File: config.mk
export PLATFORM = ihp-sg13g2
export DESIGN_NAME = phy_tx_lane_arbiter
export DESIGN_NICKNAME = d
export VERILOG_FILES = /design/src/rtl/phy_tx_defs.sv /design/src/rtl/phy_tx_lane_fifo.sv /design/src/rtl/phy_tx_lane_arbiter.sv
export SDC_FILE = /design/constraint.sdc
export NUM_CORES = 1
export LEC_CHECK = 0
export BUFFER_PORTS_ARGS = -buffer_cell sg13g2_buf_1
export CAP_MARGIN = 20
export CELL_PAD_IN_SITES_DETAIL_PLACEMENT = 0
export CELL_PAD_IN_SITES_GLOBAL_PLACEMENT = 1
export CORE_UTILIZATION = 53
export CTS_BUF_LIST = sg13g2_buf_16
export DETAILED_ROUTE_END_ITERATION = 12
export PLACE_DENSITY = 0.8
export RECOVER_POWER = 100
export SETUP_SLACK_MARGIN = 0.02
export SYNTH_ARGS = -nofsm -noshare
export SYNTH_HDL_FRONTEND = slang
export SYNTH_SLANG_ARGS = --single-unit
File: constraint.sdc
create_clock -name clk -period 3.21 [get_ports clk]
set_input_delay 0.642 -clock clk [delete_from_list [all_inputs] [get_ports clk]]
set_output_delay 0.642 -clock clk [all_outputs]
set_load 0.1 [all_outputs]
File: src/rtl/phy_tx_defs.sv
// Shared definitions for the PHY TX lane arbiter: link symbols, lane count,
// lane index type and the training/active FSM encoding.
package phy_tx_defs;

    localparam int         NLANES  = 4;
    localparam int         DATA_W  = 8;
    localparam logic [7:0] COM_SYM = 8'hBC;

    typedef logic [1:0] lane_idx_t;

    typedef enum logic {
        TRAIN  = 1'b0,
        ACTIVE = 1'b1
    } state_t;

    function automatic lane_idx_t next_lane(input lane_idx_t idx);
        return idx + lane_idx_t'(1);
    endfunction

endpackage

File: src/rtl/phy_tx_lane_fifo.sv
// Per-lane byte FIFO. A push into a full FIFO is ignored even when the same
// cycle pops, so callers can flag the drop from the registered full flag alone.
module phy_tx_lane_fifo
    import phy_tx_defs::*;
#(
    parameter int DEPTH = 4
) (
    input  logic              clk,
    input  logic              reset,
    input  logic              push,
    input  logic              pop,
    input  logic [DATA_W-1:0] din,
    output logic [DATA_W-1:0] dout,
    output logic              full,
    output logic              empty
);

    localparam int PTR_W = (DEPTH > 1) ? $clog2(DEPTH) : 1;
    localparam int CNT_W = PTR_W + 1;
    localparam logic [CNT_W-1:0] FULL_CNT = CNT_W'(DEPTH);

    logic [DATA_W-1:0] mem [DEPTH];
    logic [PTR_W-1:0]  wr_ptr;
    logic [PTR_W-1:0]  rd_ptr;
    logic [CNT_W-1:0]  count;
    logic              push_ok;
    logic              pop_ok;

    assign full    = (count == FULL_CNT);
    assign empty   = (count == '0);
    assign push_ok = push && !full;
    assign pop_ok  = pop && !empty;
    assign dout    = mem[rd_ptr];

    always_ff @(posedge clk or posedge reset) begin
        if (reset) begin
            wr_ptr <= '0;
            rd_ptr <= '0;
            count  <= '0;
        end else begin
            if (push_ok) wr_ptr <= wr_ptr + PTR_W'(1);
            if (pop_ok)  rd_ptr <= rd_ptr + PTR_W'(1);
            case ({push_ok, pop_ok})
                2'b10:   count <= count + CNT_W'(1);
                2'b01:   count <= count - CNT_W'(1);
                default: count <= count;
            endcase
        end
    end

    // Storage is data only; stale entries are unreachable once the pointers reset.
    always_ff @(posedge clk) begin
        if (push_ok) mem[wr_ptr] <= din;
    end

endmodule

File: src/rtl/phy_tx_lane_arbiter.sv
// Round-robin scheduler sharing the PHY TX byte path among four buffered lanes,
// holding traffic while the link reports it is still training.
module phy_tx_lane_arbiter
    import phy_tx_defs::*;
#(
    parameter int         DEPTH    = 4,
    parameter logic [7:0] IDLE_SYM = COM_SYM
) (
    input  logic       clk,
    input  logic       reset,
    input  logic [7:0] In0,
    input  logic [7:0] In1,
    input  logic [7:0] In2,
    input  logic [7:0] In3,
    input  logic       valid0,
    input  logic       valid1,
    input  logic       valid2,
    input  logic       valid3,
    input  logic       recirculacion,
    output logic [7:0] data_out,
    output logic       valid_out,
    output logic [1:0] grant_lane,
    output logic       full0,
    output logic       full1,
    output logic       full2,
    output logic       full3,
    output logic [3:0] ovf
);

    logic [DATA_W-1:0] lane_din  [NLANES];
    logic [DATA_W-1:0] lane_dout [NLANES];
    logic [NLANES-1:0] lane_vld;
    logic [NLANES-1:0] lane_pop;
    logic [NLANES-1:0] lane_full;
    logic [NLANES-1:0] lane_empty;

    state_t            state;
    lane_idx_t         rr_ptr;
    logic              pick_any_p0;
    lane_idx_t         pick_idx_p0;
    logic              pop_en_p0;
    logic [DATA_W-1:0] data_p1;
    logic              vld_p1;
    lane_idx_t         grant_p1;

    assign lane_din[0] = In0;
    assign lane_din[1] = In1;
    assign lane_din[2] = In2;
    assign lane_din[3] = In3;
    assign lane_vld    = {valid3, valid2, valid1, valid0};

    for (genvar g = 0; g < NLANES; g++) begin : g_lane
        phy_tx_lane_fifo #(
            .DEPTH (DEPTH)
        ) u_fifo (
            .clk   (clk),
            .reset (reset),
            .push  (lane_vld[g]),
            .pop   (lane_pop[g]),
            .din   (lane_din[g]),
            .dout  (lane_dout[g]),
            .full  (lane_full[g]),
            .empty (lane_empty[g])
        );
    end

    // Stage p0: pick the first non-empty lane starting at the rr pointer.
    always_comb begin
        pick_any_p0 = 1'b0;
        pick_idx_p0 = rr_ptr;
        for (int i = 0; i < NLANES; i++) begin
            if (!pick_any_p0 && !lane_empty[rr_ptr + lane_idx_t'(i)]) begin
                pick_any_p0 = 1'b1;
                pick_idx_p0 = rr_ptr + lane_idx_t'(i);
            end
        end
    end

    assign pop_en_p0 = (state == ACTIVE) && !recirculacion && pick_any_p0;

    always_comb begin
        lane_pop = '0;
        for (int l = 0; l < NLANES; l++) begin
            lane_pop[l] = pop_en_p0 && (pick_idx_p0 == lane_idx_t'(l));
        end
    end

    // Stage p1: FSM, rr pointer and the registered output byte.
    always_ff @(posedge clk or posedge reset) begin
        if (reset) begin
            state    <= TRAIN;
            rr_ptr   <= '0;
            data_p1  <= IDLE_SYM;
            vld_p1   <= 1'b0;
            grant_p1 <= '0;
        end else begin
            data_p1 <= IDLE_SYM;
            vld_p1  <= 1'b0;
            case (state)
                TRAIN: begin
                    if (!recirculacion) state <= ACTIVE;
                end
                ACTIVE: begin
                    if (recirculacion) begin
                        state <= TRAIN;
                    end else if (pop_en_p0) begin
                        data_p1  <= lane_dout[pick_idx_p0];
                        vld_p1   <= 1'b1;
                        grant_p1 <= pick_idx_p0;
                        rr_ptr   <= next_lane(pick_idx_p0);
                    end
                end
                default: state <= TRAIN;
            endcase
        end
    end

    // Overflow is sticky: a byte offered while its lane is full is lost.
    always_ff @(posedge clk or posedge reset) begin
        if (reset) begin
            ovf <= '0;
        end else begin
            ovf <= ovf | (lane_vld & lane_full);
        end
    end

    assign data_out   = data_p1;
    assign valid_out  = vld_p1;
    assign grant_lane = grant_p1;
    assign full0      = lane_full[0];
    assign full1      = lane_full[1];
    assign full2      = lane_full[2];
    assign full3      = lane_full[3];

endmodule

# [Word level (Yosys, flattened, before mapping)]
# Memories as Yosys holds them, arrays and structs flattened.
# Index checks and enable logic that the tools add are counted.
[word_totals] ramBits=128 regBits=46 input_bits=39 n_memories=4 wordCells=144
[memory_table] memory="g_lane[0].u_fifo.mem" depth=4 width=8 rd=1 rd_ports_with_merged_regs=0 wr=1 line_no="phy_tx_lane_fifo.sv:22" text="logic [DATA_W-1:0] mem [DEPTH];"
[memory_table] memory="g_lane[1].u_fifo.mem" depth=4 width=8 rd=1 rd_ports_with_merged_regs=0 wr=1 line_no="phy_tx_lane_fifo.sv:22"
[memory_table] memory="g_lane[2].u_fifo.mem" depth=4 width=8 rd=1 rd_ports_with_merged_regs=0 wr=1 line_no="phy_tx_lane_fifo.sv:22"
[memory_table] memory="g_lane[3].u_fifo.mem" depth=4 width=8 rd=1 rd_ports_with_merged_regs=0 wr=1 line_no="phy_tx_lane_fifo.sv:22"
[classes] reduce_logical=41 bitwise=4 n_eq_ne=15 addsub=20 n_mux=37 order_cmp=5
[ops] op="8-bit two-way mux" n=5
[ops] op="3-bit case mux with 2 select lines" n=4
[ops] op="2-bit by 1-bit adder with 2-bit output, second input constant" n=10
[ops] op="1-bit two-way mux" n=20
[ops] op="1-bit logical AND" n=17
[ops] op="8-bit binary-select mux with 2-bit select" n=1
[ops] op="1-bit logical NOT" n=14
[ops] op="3-bit by 1-bit adder with 3-bit output, second input constant" n=4
[ops] op="2-bit == test, second input constant" n=6
[ops] op="3-bit == test, second input constant" n=4
[ops] op="3-bit logical NOT" n=4
[ops] op="2-bit by 3-bit < comparator with 1-bit output, second input constant" n=4
[ops] op="3-bit by 1-bit subtractor with 3-bit output, second input constant" n=4
[ops] op="2-bit by 1-bit == test with 1-bit output, second input constant" n=5
[ops] op="1-bit binary-select mux with 2-bit select" n=4
[ops] op="2-bit nonzero test" n=4
[ops] op="2-bit two-way mux" n=3
[ops] op="2-bit adder, second input constant" n=2
[ops] op="4-bit bitwise AND" n=1
[ops] op="4-bit OR" n=1
[ops] op="3-bit >= comparator, second input constant" n=1
[ops] op="2-bit inverter with 3-bit output" n=1
[ops] op="3-bit AND reduction" n=1
[ops] op="2-bit logical NOT" n=1
[ops] op="1-bit inverter" n=1

# [Depth between registers and ports, before layout]
# Gate-level depths: netlist of the first run.
[logic_depth] word_depth=19 mapped_depth=11 mapped_depth_nobuf=7

# [By module]
# Synthesis of the first run repeated with hierarchy kept, for this count alone.
[unflattened] hier_cells=644 hier_area_um2=15610.9
[by_module_without_submodules] module="phy_tx_lane_fifo (g_lane[0].u_fifo ...)" area_each_um2=3367.5 cells_per_inst=126 instances=3 seq_area_each_um2=1910.6
[by_module_without_submodules] module="phy_tx_lane_fifo (g_lane[1].u_fifo)" area_each_um2=3394.7 cells_per_inst=127 instances=1 seq_area_each_um2=1910.6
[by_module_without_submodules] module="phy_tx_lane_arbiter" area_each_um2=2113.5 cells_per_inst=139 instances=1 seq_area_each_um2=881.8

# [Worst setup path before layout of the first run]
# Ideal clock, no wire load.
[synth_path] kind="register to register" from="register g_lane[2].u_fifo.count[0]" to="memory g_lane[2].u_fifo.mem[1][0]" path_buffers=2 t_required_ns=3.088 path_slack_ns=1.221 setup_time_ns=0.122 path_stages_with_launch=9 arrival_time_ns=1.868 cell_sequence="dfrbpq_1 -> buf_16 -> or2_1 -> nor2_1 -> nor2_1 -> nand2_1 -> or2_1 -> buf_1 -> mux2_1"
[synth_between] elab_chain_cells=5
[synth_rtl] item="start, declared" line_no="phy_tx_lane_fifo.sv:25" text="logic [CNT_W-1:0] count;"
[synth_rtl] item="start signal, assigned" line_no="phy_tx_lane_fifo.sv:44" text="2'b10: count <= count + CNT_W'(1);"
[synth_rtl] item="start signal, assigned" line_no="phy_tx_lane_fifo.sv:45" text="2'b01: count <= count - CNT_W'(1);"
[synth_rtl] item="start signal, assigned" line_no="phy_tx_lane_fifo.sv:46" text="default: count <= count;"
[synth_rtl] item="3-bit == test" line_no="phy_tx_lane_fifo.sv:29" text="assign full = (count == FULL_CNT);"
[synth_rtl] item="net full2" line_no="phy_tx_lane_arbiter.sv:25" text="output logic full2,"
[synth_rtl] item="1-bit logical NOT" line_no="phy_tx_lane_fifo.sv:31" text="assign push_ok = push && !full;"
[synth_rtl] item="1-bit logical AND" line_no="phy_tx_lane_fifo.sv:31"
[synth_rtl] item="1-bit two-way mux" line_no="phy_tx_lane_fifo.sv:53" text="if (push_ok) mem[wr_ptr] <= din;"
[synth_rtl] item="1-bit two-way mux (not written as such)" line_no="phy_tx_lane_fifo.sv:53"
[synth_rtl] item="end, declared" line_no="phy_tx_lane_fifo.sv:22"
# The timed path passes the listed nets, and every way through them passes these cells.

# [Worst setup path in the final report of the first run]
[layout_path] from="register g_lane[2].u_fifo.count[0]" to="register g_lane[1].u_fifo.count[1]"
[layout_between] elab_chain_cells=17
[layout_rtl] item="3-bit logical NOT (*)" line_no="phy_tx_lane_fifo.sv:30" text="assign empty = (count == '0);"
[layout_rtl] item="1-bit binary-select mux with 2-bit select" line_no="phy_tx_lane_arbiter.sv:72" text="if (!pick_any_p0 && !lane_empty[rr_ptr + lane_idx_t'(i)]) begin"
[layout_rtl] item="1-bit two-way mux (not written as such)" line_no="phy_tx_lane_arbiter.sv:72"
[layout_rtl] item="1-bit logical NOT" line_no="phy_tx_lane_arbiter.sv:72"
[layout_rtl] item="1-bit logical AND" line_no="phy_tx_lane_arbiter.sv:72"
[layout_rtl] item="1-bit two-way mux" line_no="phy_tx_lane_arbiter.sv:72"
[layout_rtl] item="1-bit logical NOT" line_no="phy_tx_lane_arbiter.sv:72"
[layout_rtl] item="1-bit logical AND" line_no="phy_tx_lane_arbiter.sv:72"
[layout_rtl] item="1-bit two-way mux" line_no="phy_tx_lane_arbiter.sv:72"
[layout_rtl] item="1-bit logical NOT" line_no="phy_tx_lane_arbiter.sv:72"
[layout_rtl] item="1-bit logical AND" line_no="phy_tx_lane_arbiter.sv:72"
[layout_rtl] item="2-bit two-way mux or 1-bit two-way mux (tied branches)" line_no="phy_tx_lane_arbiter.sv:72"
[layout_rtl] item="2-bit by 1-bit == test with 1-bit output or 1-bit logical AND (tied branches)" line_no="phy_tx_lane_arbiter.sv:84, phy_tx_lane_arbiter.sv:79"
[layout_rtl] item="1-bit logical AND (*)" line_no="phy_tx_lane_arbiter.sv:84" text="lane_pop[l] = pop_en_p0 && (pick_idx_p0 == lane_idx_t'(l));"
[layout_rtl] item="1-bit logical AND (*)" line_no="phy_tx_lane_fifo.sv:32" text="assign pop_ok = pop && !empty;"
[layout_rtl] item="2-bit by 1-bit == test with 1-bit output or 2-bit == test (tied branches)" line_no="phy_tx_lane_fifo.sv:43" text="case ({push_ok, pop_ok})"
[layout_rtl] item="3-bit case mux with 2 select lines or 2-bit nonzero test (tied branches)"
[layout_rtl] item="end signal, assigned" line_no="phy_tx_lane_fifo.sv:44"
[layout_rtl] item="end signal, assigned" line_no="phy_tx_lane_fifo.sv:45"
[layout_rtl] item="end signal, assigned" line_no="phy_tx_lane_fifo.sv:46"
[layout_rtl] item="end, declared" line_no="phy_tx_lane_fifo.sv:25"
# Mark *: on every way between the ends. The rest lies on a longest branch, timed or not. The select of a mux whose other input is x is not followed.
# A chain may end at the register's enable or synchronous reset.

==> run_results.csv, run 1 <==
group,metric,value,unit
critical_path,cpMostUsedCell,"a221oi_1",
synth,avgSynthCellArea,25.3,um^2
floorplan,die_w,202,um
pwr,internal_power,8.19,mW
global_route,grt_pass1_wl,37600,um
pwr,power.switching,2.64,mW
cts,cts_hold_buf,0,
worst_hold_path,hold_path.class,"register to register",
floorplan,taps,0,
route,metal4_wirelength,503,um
critical_path,path_cells,"or3_1 > or4_1 > a221oi_1 > nand2_1 > nor2_1 > a221oi_1",
floorplan,start_util,54.7,%
synth,synth_compound_area_share,3.51,%
synth,yosysSeqAreaShare,57.5,%
cts,numCtsBuffers,49,
cts,htreeDepth,5,
global_route,track_usage,8.09,%
critical_path,cp.depth,6,
pwr,peakVddDrop,0.00681,V
synth,synthCells,585,
sta,hold-worst-slack,278,ps
layout,seq_area,8520,um^2
floorplan,pin_count,58,
sta,setup_tns,0,ps
synth,yosys_warnings,1,
critical_path,crit_type,"register to register",
pwr,total_power,10.8,mW
cts,cts_setup_buffers,0,
layout,multi_input_area,5650,um^2
cts,clock_latency,290,ps
critical_path,cp-end-kind,"register",
route,viasPerCell,6.05,
critical_path,rrSetupSlack,1140,ps
sta,drv_fanout,1,
route,routedWlPerCell,30.0,um
layout,diodes,0,
critical_path,crit_path_top_delay_cell,"nand2_1",
critical_path,worst-path-buf-inv,0,
pwr,p_comb_share,26.8,%
global_route,overflow,0,
global_route,grt_max_degree,17,
global_route,antenna_found_initial,0,
synth,synth.cell_area,14800,um^2
cts,cts_tree,"done",
sta,fin_crit_sh,64.4,%
layout,post-route-cell-area,18100,um^2
route,drt_iter0_markers,212,
synth,synth_comb_area_leader,"multiplexers",
pwr,share_seq_of_total_power,45.0,%
pwr,power.density,598,nW/um^2
sta,slew_violations,0,
place,io_buffers,57,
layout,num-fill-cells,1175,
critical_path,timing.rr.end,"g_lane[1].u_fifo.count[1]",
route,antenna_left,0,
critical_path,max_stage_delay,420,ps
sta,fmax,483,MHz
synth,synth_top_area_share,57.5,%
critical_path,cp.required,3360,ps
cts,root_buffer,"buf_16",
place,place_hpwl,17800,um
route,drc,0,
critical_path,worstSetupStartpointType,"register",
critical_path,worst_r2r_path_depth,6,
synth,synth-xor-area-share,2.45,%
critical_path,timing.rr.start,"g_lane[2].u_fifo.count[0]",
floorplan,die_area,40900,um^2
cts,cts_resized,0,
critical_path,path_max_fanout,8,
synth,ys.flop_type,"dfrbpq_1",
sta,worst_pin_slew,590,ps
synth,synth-simple-area-share,6.23,%
route,firstDrtPassIters,4,
outcome,violations,"fanout limit",
route,metal3WireLength,11100,um
sta,finalSetupViolations,0,
floorplan,die_y,202,um
cts,cts.clk_slew.worst_paths,20,ps
synth,ys_top_cells_by_area,"dfrbpq_1 58%, mux2_1 16%, mux4_1 10%",
critical_path,cp-endpoint,"g_lane[1].u_fifo.count[1]",
pwr,p_leak,712,nW
route,num_vias,4910,
synth,synth_seq_cells,174,
route,wl_metal2,12800,um
sta,rsz0062_at_grt,"false",
route,wirelength,24300,um
job,max_cap_violations,0,
critical_path,critPathArrivalTime,2210,ps
critical_path,crit_path_start,"g_lane[2].u_fifo.count[0]",
layout,layout.nets,838,
place,post_dp_cell_area,15800,um^2
place,place_congestion,0.497,
cts,cts.sinks,174,
floorplan,row_count,43,
pwr,swShare,24.4,%
pwr,power.share.clock,28.2,%
critical_path,cp_top_family,"simple AND/OR/NAND/NOR gates",
sta,min_period,2070,ps
sta,relSlewSlack,76.5,%
sta,finalHoldViolCount,0,
floorplan,coreArea,27100,um^2
synth,yosysUniqueCellTypes,37,
synth,synth_mux_area_share,26.1,%
outcome,outcome,"finished, violations left",
layout,drive_gt1_share,6.29,%
layout,area_growth,22.2,%
cts,cts_buffer_depth,3,
synth,yosys.area.top_type,"dfrbpq_1",
sta,skew,5.63,ps
global_route,grt_pass1_vias,5416,
## per-stage QoR
stage	instances	util (%)	setup WS, ps
detailed placement	748	58.5	1150
floorplan	712	-	1220
global route	811	66.9	918
CTS	811	67.0	1130
global placement	748	58.5	1190
finish	811	66.9	1140
## cell families (layout without fill, tap and decap cells)
group / Yosys count / count (layout)
other: 1 / 128
and+or+nand+nor: 100 / 100
xor gates and xnor gates: 25 / 25
buffers and inverters: 67 / 166
DFF: 174 / 174
AOI/OAI and AO/OA: 49 / 49
muxes: 169 / 169
## final cells by class
class                      count  area share (%)
clock buffer                  49            12.3
clock inverter                14           0.421
inverter                      21           0.631
multi-input combinational    343            31.2
sequential                   174            47.1
tie                          128            5.13
timing repair buffer          82            3.29
## worst min-delay path by stage
stage                                     startpoint  slack (ps)  cells after the start                          to
after floorplan           g_lane[0].u_fifo.wr_ptr[0]         280                      1  g_lane[0].u_fifo.wr_ptr[0]
after global placement    g_lane[1].u_fifo.rd_ptr[1]         270                      1  g_lane[1].u_fifo.rd_ptr[1]
after detailed placement  g_lane[1].u_fifo.rd_ptr[1]         270                      1  g_lane[1].u_fifo.rd_ptr[1]
after CTS                                     ovf[3]         280                      1                      ovf[3]
after global routing                          ovf[0]         290                      1                      ovf[0]
final                                         ovf[3]         280                      1                      ovf[3]
## power by group through the flow
| stage | registers [mW] | clock network [mW] | logic [mW] |
|---|---|---|---|
| 2_1_floorplan | 4.88 | 0 | 2.36 |
| 3_3_place_gp | 4.86 | 0 | 2.87 |
| 3_5_place_dp | 4.90 | 0 | 2.92 |
| 4_1_cts | 4.88 | 3.08 | 2.94 |
| 5_1_grt | 4.97 | 3.17 | 3.11 |
| 6_report | 4.88 | 3.06 | 2.90 |
## cell usage in the layout (no fill, tap or decap), types with 2 or more instances in the layout
cell,synthesis,routed
nand2_1,11,12
a21oi_1,13,13
xnor2_1,17,17
nor3_1,9,10
nor2_1,23,26
xor2_1,8,8
a221oi_1,7,7
nand3_1,14,14
buf_1,25,82
mux4_1,40,40
nor2b_1,2,2
or2_1,6,6
buf_16,1,49
or3_1,3,3
and2_1,7,7
a21o_1,9,9
inv_1,20,35
nand2b_1,4,4
tiehi,1,128
a22oi_1,3,3
and4_1,2,2
mux2_1,129,129
nand3b_1,5,5
dfrbpq_1,174,174
nor4_1,5,5
o21ai_1,17,17
## registers in the layout (all words and copies together) (netlist names)
signal                flops
data_out                  8
g_lane.u_fifo.count      12
g_lane.u_fifo.mem       128
g_lane.u_fifo.rd_ptr      8
g_lane.u_fifo.wr_ptr      8
grant_lane                2
ovf                       4
rr_ptr                    2
state                     1
valid_out                 1
## synth_stat cells, types with 2 or more instances
cell type,count
or2_1,6
xnor2_1,17
dfrbpq_1,174
nand2b_1,4
nand3_1,14
buf_2,6
nor2_2,3
a22oi_1,3
nand3b_1,5
and2_1,7
a21o_1,9
buf_4,12
and4_1,2
a21oi_1,13
mux2_1,129
or3_1,3
nor2b_1,2
mux4_1,40
a221oi_1,7
xor2_1,8
nor4_1,5
o21ai_1,17
nand2_1,11
inv_1,20
buf_8,2
nor3_1,9
buf_1,25
nor2_1,23
## per-layer routing
layer / part of all wire (%) / vias up / global-route usage, %
Metal1: - / 2607 / -
Metal2: 53 / 2237 / 20.0
Metal5: 0 / - / 0
Metal3: 45 / 66 / 13.1
Metal4: 2.1 / 0 / 0.0539
(Power assumes the default switching activity.)
==> run 2, diff against run 1 <==
Settings changed: CORE_UTILIZATION 53 to 51, PLACE_DENSITY 0.8 to 0.77.
Clock period 3.21 ns to 1.92 ns, I/O delays scaled along.
==> run_results.csv, run 2 (synthesis gave the netlist of run 1 again) <==
group,metric,value,unit
critical_path,cp_top_family,"simple AND/OR/NAND/NOR gates",
layout,final_common_cell,"dfrbpq_1",
critical_path,cp-end-kind,"register",
global_route,grt_pass1_wl,39500,um
route,wirelength,25500,um
layout,layout.nets,848,
critical_path,worstSetupStartpointType,"register",
floorplan,die_w,205,um
pwr,total_power,18.2,mW
critical_path,cp.depth,7,
place,place_congestion,0.466,
cts,cts_buffer_depth,3,
floorplan,die_y,205,um
cts,numCtsBuffers,49,
global_route,grt_max_degree,17,
critical_path,worst_r2r_path_depth,7,
layout,largest-register,"g_lane.u_fifo.mem",
route,routedWlPerCell,31.0,um
critical_path,path_cells,"or3_1 > a221oi_1 > a21o_1 > nand2_1 > buf_1 > mux4_1 > and2_1",
sta,slew_violations,0,
layout,final_cell_mix,"174 x dfrbpq_1, 129 x mux2_1, 128 x tiehi, 89 x buf_1, 49 x buf_16",
cts,clock_latency,290,ps
critical_path,max_stage_delay,340,ps
sta,fmax,582,MHz
route,drc,0,
critical_path,critPathArrivalTime,1890,ps
pwr,p_leak,780,nW
critical_path,worst-path-buf-inv,1,
place,place_hpwl,18600,um
global_route,grt_pass1_vias,5576,
sta,drv_fanout,1,
floorplan,coreArea,28300,um^2
critical_path,cp.required,2090,ps
floorplan,pin_count,58,
global_route,overflow,0,
outcome,outcome,"finished, violations left",
route,num_vias,5066,
pwr,power.density,1000,nW/um^2
sta,relSlewSlack,82.9,%
sta,finalHoldViolCount,0,
route,antenna_left,0,
sta,setup_tns,0,ps
cts,root_buffer,"buf_16",
route,firstDrtPassIters,4,
layout,num-fill-cells,1269,
critical_path,crit_type,"register to register",
sta,min_period,1720,ps
cts,cts_setup_buffers,0,
floorplan,start_util,52.4,%
global_route,antenna_found_initial,0,
route,drt_iter0_markers,202,
cts,cts.sinks,174,
pwr,peakVddDrop,0.0144,V
cts,cts.clk_slew.worst_paths,20,ps
floorplan,taps,0,
cts,cts_tree,"done",
cts,cts_hold_buf,0,
layout,diodes,0,
sta,worst_pin_slew,428,ps
sta,finalSetupViolations,0,
layout,largest_register_ffs,128,
place,io_buffers,57,
layout,largestRegisters,"g_lane.u_fifo.mem (128), g_lane.u_fifo.count (12)",
floorplan,die_area,42200,um^2
sta,rsz0062_at_grt,"false",
job,max_cap_violations,0,
layout,drive_gt1_share,7.06,%
floorplan,row_count,44,
cts,htreeDepth,5,
worst_hold_path,hold_path.class,"input port to register",
global_route,track_usage,8.30,%
sta,skew,5.47,ps
outcome,violations,"fanout limit",
sta,fin_crit_sh,89.5,%
cts,cts_resized,0,
critical_path,crit_path_top_delay_cell,"mux4_1",
layout,area_growth,22.8,%
route,viasPerCell,6.17,
critical_path,path_max_fanout,8,
worst_hold_path,holdPathStages,2,
==> run 2: changes by cell type in the layout (fill, tap and decap cells not counted), sizes merged <==
cell | previous run | this run
buf | 131 | 141
==> run 2: final timing paths <==
kind	slack [ps]	start	to
setup / recovery	200	g_lane[2].u_fifo.count[0]	data_out[6]
hold / removal	220	recirculacion	state
setup reg to reg	200	g_lane[2].u_fifo.count[0]	data_out[6]
hold reg to reg	280	ovf[1]	ovf[1]
max in group asynchronous	890	reset	g_lane[3].u_fifo.wr_ptr[1]
min in group asynchronous	460	reset	rr_ptr[1]
==> run 2: metal layers <==
layer | wire length, um | share of wire (%) | global-route usage [%]
Metal4 | 477 | 1.9 | 0
Metal3 | 11300 | 44 | 13.4
Metal5 | 3 | 0.012 | 0
Metal2 | 13700 | 54 | 20.5
==> run 2: through the flow <==
stage	hold WS, ps	setup WS, ps	cell area (um^2)	instances	util, %
floorplan	285	324	15700	712	-
global placement	271	324	15900	758	56.3
finish	216	202	18200	821	64.4
CTS	197	224	18200	821	64.5
global route	202	68.4	18200	821	64.4
detailed placement	274	231	15900	758	56.3
==> run 2: area by class of cell <==
type	count	area, um^2	area share, %
tie cells	128	929	5.10
repair buffers	92	673	3.70
clock inverters	14	76.2	0.419
flip-flops and latches	174	8520	46.8
inverters	21	114	0.628
clock buffers	49	2220	12.2
multi-input cells	343	5670	31.1
==> run 2: power by group <==
group	internal, mW	total, mW	switching [mW]
registers	7.41	8.23	0.817
logic	2.57	4.87	2.30
clock network	3.72	5.12	1.40
==> run 3, diff against run 2 <==
Settings changed: CORE_UTILIZATION 51 to 52, PLACE_DENSITY 0.77 to 0.79, SYNTH_HIERARCHICAL from default to 1.
==> run_results.csv, run 3 <==
group,metric,value,unit
sta,setup_tns,0,ps
layout,layout.nets,934,
synth,yosysSeqAreaShare,54.6,%
place,place_congestion,0.478,
synth,synth.cell_area,15600,um^2
layout,final_cell_mix,"174 x dfrbpq_1, 132 x mux2_1, 128 x tiehi, 108 x buf_1, 49 x buf_16",
worst_hold_path,hold_path.class,"input port to register",
sta,fin_crit_sh,90.8,%
critical_path,timing.rr.start,"g_lane[3].u_fifo/count[0]",
layout,diodes,0,
critical_path,worstSetupStartpointType,"register",
sta,relSlewSlack,73.8,%
place,io_buffers,57,
route,metal4_wirelength,516,um
sta,drv_fanout,1,
synth,avgSynthCellArea,24.2,um^2
route,antenna_left,0,
synth,synthTopCellsByCount,"174 x dfrbpq_1, 132 x mux2_1, 35 x mux4_1",
outcome,violations,"fanout limit",
critical_path,cp_top_family,"simple AND/OR/NAND/NOR gates",
synth,ys.flop_type,"dfrbpq_1",
floorplan,pin_count,58,
floorplan,die_w,208,um
sta,min_period,1740,ps
synth,ys_top_cells_by_area,"dfrbpq_1 55%, mux2_1 15%, mux4_1 8.5%",
route,drc,0,
sta,hold-worst-slack,239,ps
synth,synth_top_area_share,54.6,%
critical_path,cp-end-kind,"register",
floorplan,die_y,208,um
worst_hold_path,min_from,"recirculacion",
route,metal3WireLength,11200,um
critical_path,crit_path_start,"g_lane[3].u_fifo/count[0]",
critical_path,max_stage_delay,190,ps
layout,area_growth,20.7,%
sta,finalSetupViolations,0,
route,num_vias,5395,
sta,fmax,574,MHz
synth,yosysUniqueCellTypes,38,
pwr,p_leak,813,nW
route,wirelength,26000,um
floorplan,row_count,45,
route,viasPerCell,5.95,
floorplan,start_util,53.1,%
cts,root_buffer,"buf_16",
cts,htreeDepth,5,
outcome,outcome,"finished, violations left",
synth,synth_seq_cells,174,
floorplan,taps,0,
critical_path,path_max_fanout,7,
place,dp.cells,839,
cts,clock_latency,290,ps
route,firstDrtPassIters,4,
pwr,total_power,18.0,mW
critical_path,worst-path-buf-inv,4,
cts,cts.sinks,174,
layout,drive_gt1_share,7.94,%
global_route,overflow,0,
sta,finalHoldViolCount,0,
synth,yosys.area.top_type,"dfrbpq_1",
global_route,grt_pass1_vias,5914,
global_route,grt_max_degree,17,
cts,cts_buffer_depth,3,
global_route,grt_pass1_wl,40600,um
route,routedWlPerCell,28.6,um
cts,cts.clk_slew.worst_paths,20,ps
layout,fin_cells,907,
pwr,peakVddDrop,0.0115,V
critical_path,crit_type,"register to register",
floorplan,coreArea,29400,um^2
cts,numCtsBuffers,49,
critical_path,crit_path_top_delay_cell,"dfrbpq_1",
critical_path,path_cells,"nor3_1 > buf_2 > buf_1 > nor2b_1 > o21ai_1 > nand3_1 > buf_4 > and2_1 > buf_1 > nand2b_1 > o21ai_1 > a21oi_1",
synth,yosys_warnings,7,
synth,synthCells,644,
layout,largest_register_ffs,128,
critical_path,critPathArrivalTime,1900,ps
layout,largestRegisters,"g_lane.u_fifo/mem (128), g_lane.u_fifo/count (12)",
place,place_hpwl,19400,um
sta,skew,6.11,ps
sta,slew_violations,0,
sta,worst_pin_slew,656,ps
cts,cts_tree,"done",
synth,yosysMostFrequentCell,"dfrbpq_1",
critical_path,cp.required,2080,ps
job,max_cap_violations,0,
global_route,track_usage,8.22,%
layout,largest-register,"g_lane.u_fifo/mem",
route,wl_metal2,14300,um
cts,cts_hold_buf,0,
route,drt_iter0_markers,253,
floorplan,die_area,43400,um^2
sta,rsz0062_at_grt,"false",
global_route,antenna_found_initial,0,
pwr,power.density,958,nW/um^2
layout,final_common_cell,"dfrbpq_1",
## run 3: cell count changes after synthesis, sizes merged, moves of 6 or more
cell	delta
nand4	+9
nor2b	+19
inv	+6
buf	-10
and2	+7
nand2	+11
nand2b	+9
## run 3: layer usage
layer | part of all wire, % | vias to the layer above | global-route usage, %
Metal1 | - | 2869 | -
Metal2 | 55 | 2447 | 20.8
Metal3 | 43 | 79 | 12.8
Metal4 | 2.0 | 0 | 0.0922
Metal5 | 0 | - | 0
## run 3: metrics by stage
step	utilization, %	setup slack [ps]	cell area (um^2)
3_5_place_dp	56.4	46.8	16600
4_1_cts	64.2	43.4	18900
2_1_floorplan	-	94.0	16500
3_3_place_gp	56.4	129	16600
6_report	64.1	177	18800
5_1_grt	64.1	28.6	18800
## run 3: layout make-up
| cell class | count | area [um^2] |
|---|---|---|
| clock buffer | 49 | 2220 |
| clock inverter | 14 | 76.2 |
| fill | 1344 | 10600 |
| inverter | 27 | 149 |
| multi-input combinational | 403 | 6110 |
| sequential | 174 | 8520 |
| tie | 128 | 929 |
| timing repair buffer | 112 | 831 |
## run 3: kinds of logic (layout without fill, tap and decap cells)
kind of cell	Yosys count	after routing	share of synthesized area, %
flops	174	174	54.6
mux	167	167	23.9
simple gates	162	162	10.1
buf+inv	63	202	5.65
compound gates	58	58	4.04
xor+xnor	16	16	1.49
other cells	4	128	0.186
## run 3: path summary, 6_finish.rpt
| path | cells past startpoint | end | slack (ps) |
|---|---|---|---|
| max reg2reg | 12 | g_lane[0].u_fifo/count[1] | 180 |
| max in group asynchronous | 3 | valid_out | 1010 |
| min in group asynchronous | 2 | data_out[3] | 580 |
| max | 12 | g_lane[0].u_fifo/count[1] | 180 |
| min reg2reg | 1 | ovf[0] | 280 |
| min | 2 | state | 240 |
## run 3: power breakdown
group | switching, mW | internal [mW] | total (mW)
clock | 1.38 | 3.72 | 5.09
combinational | 2.28 | 2.57 | 4.84
sequential | 0.741 | 7.36 | 8.10
total | 4.39 | 13.6 | 18.0
## run 3: what timing repair did
item / 4_1_cts / 5_1_grt
pin swaps: 0 / 1
setup buffers: 0 / 5
gates resized for setup: 1 / 5
setup endpoints to repair: 1 / 19
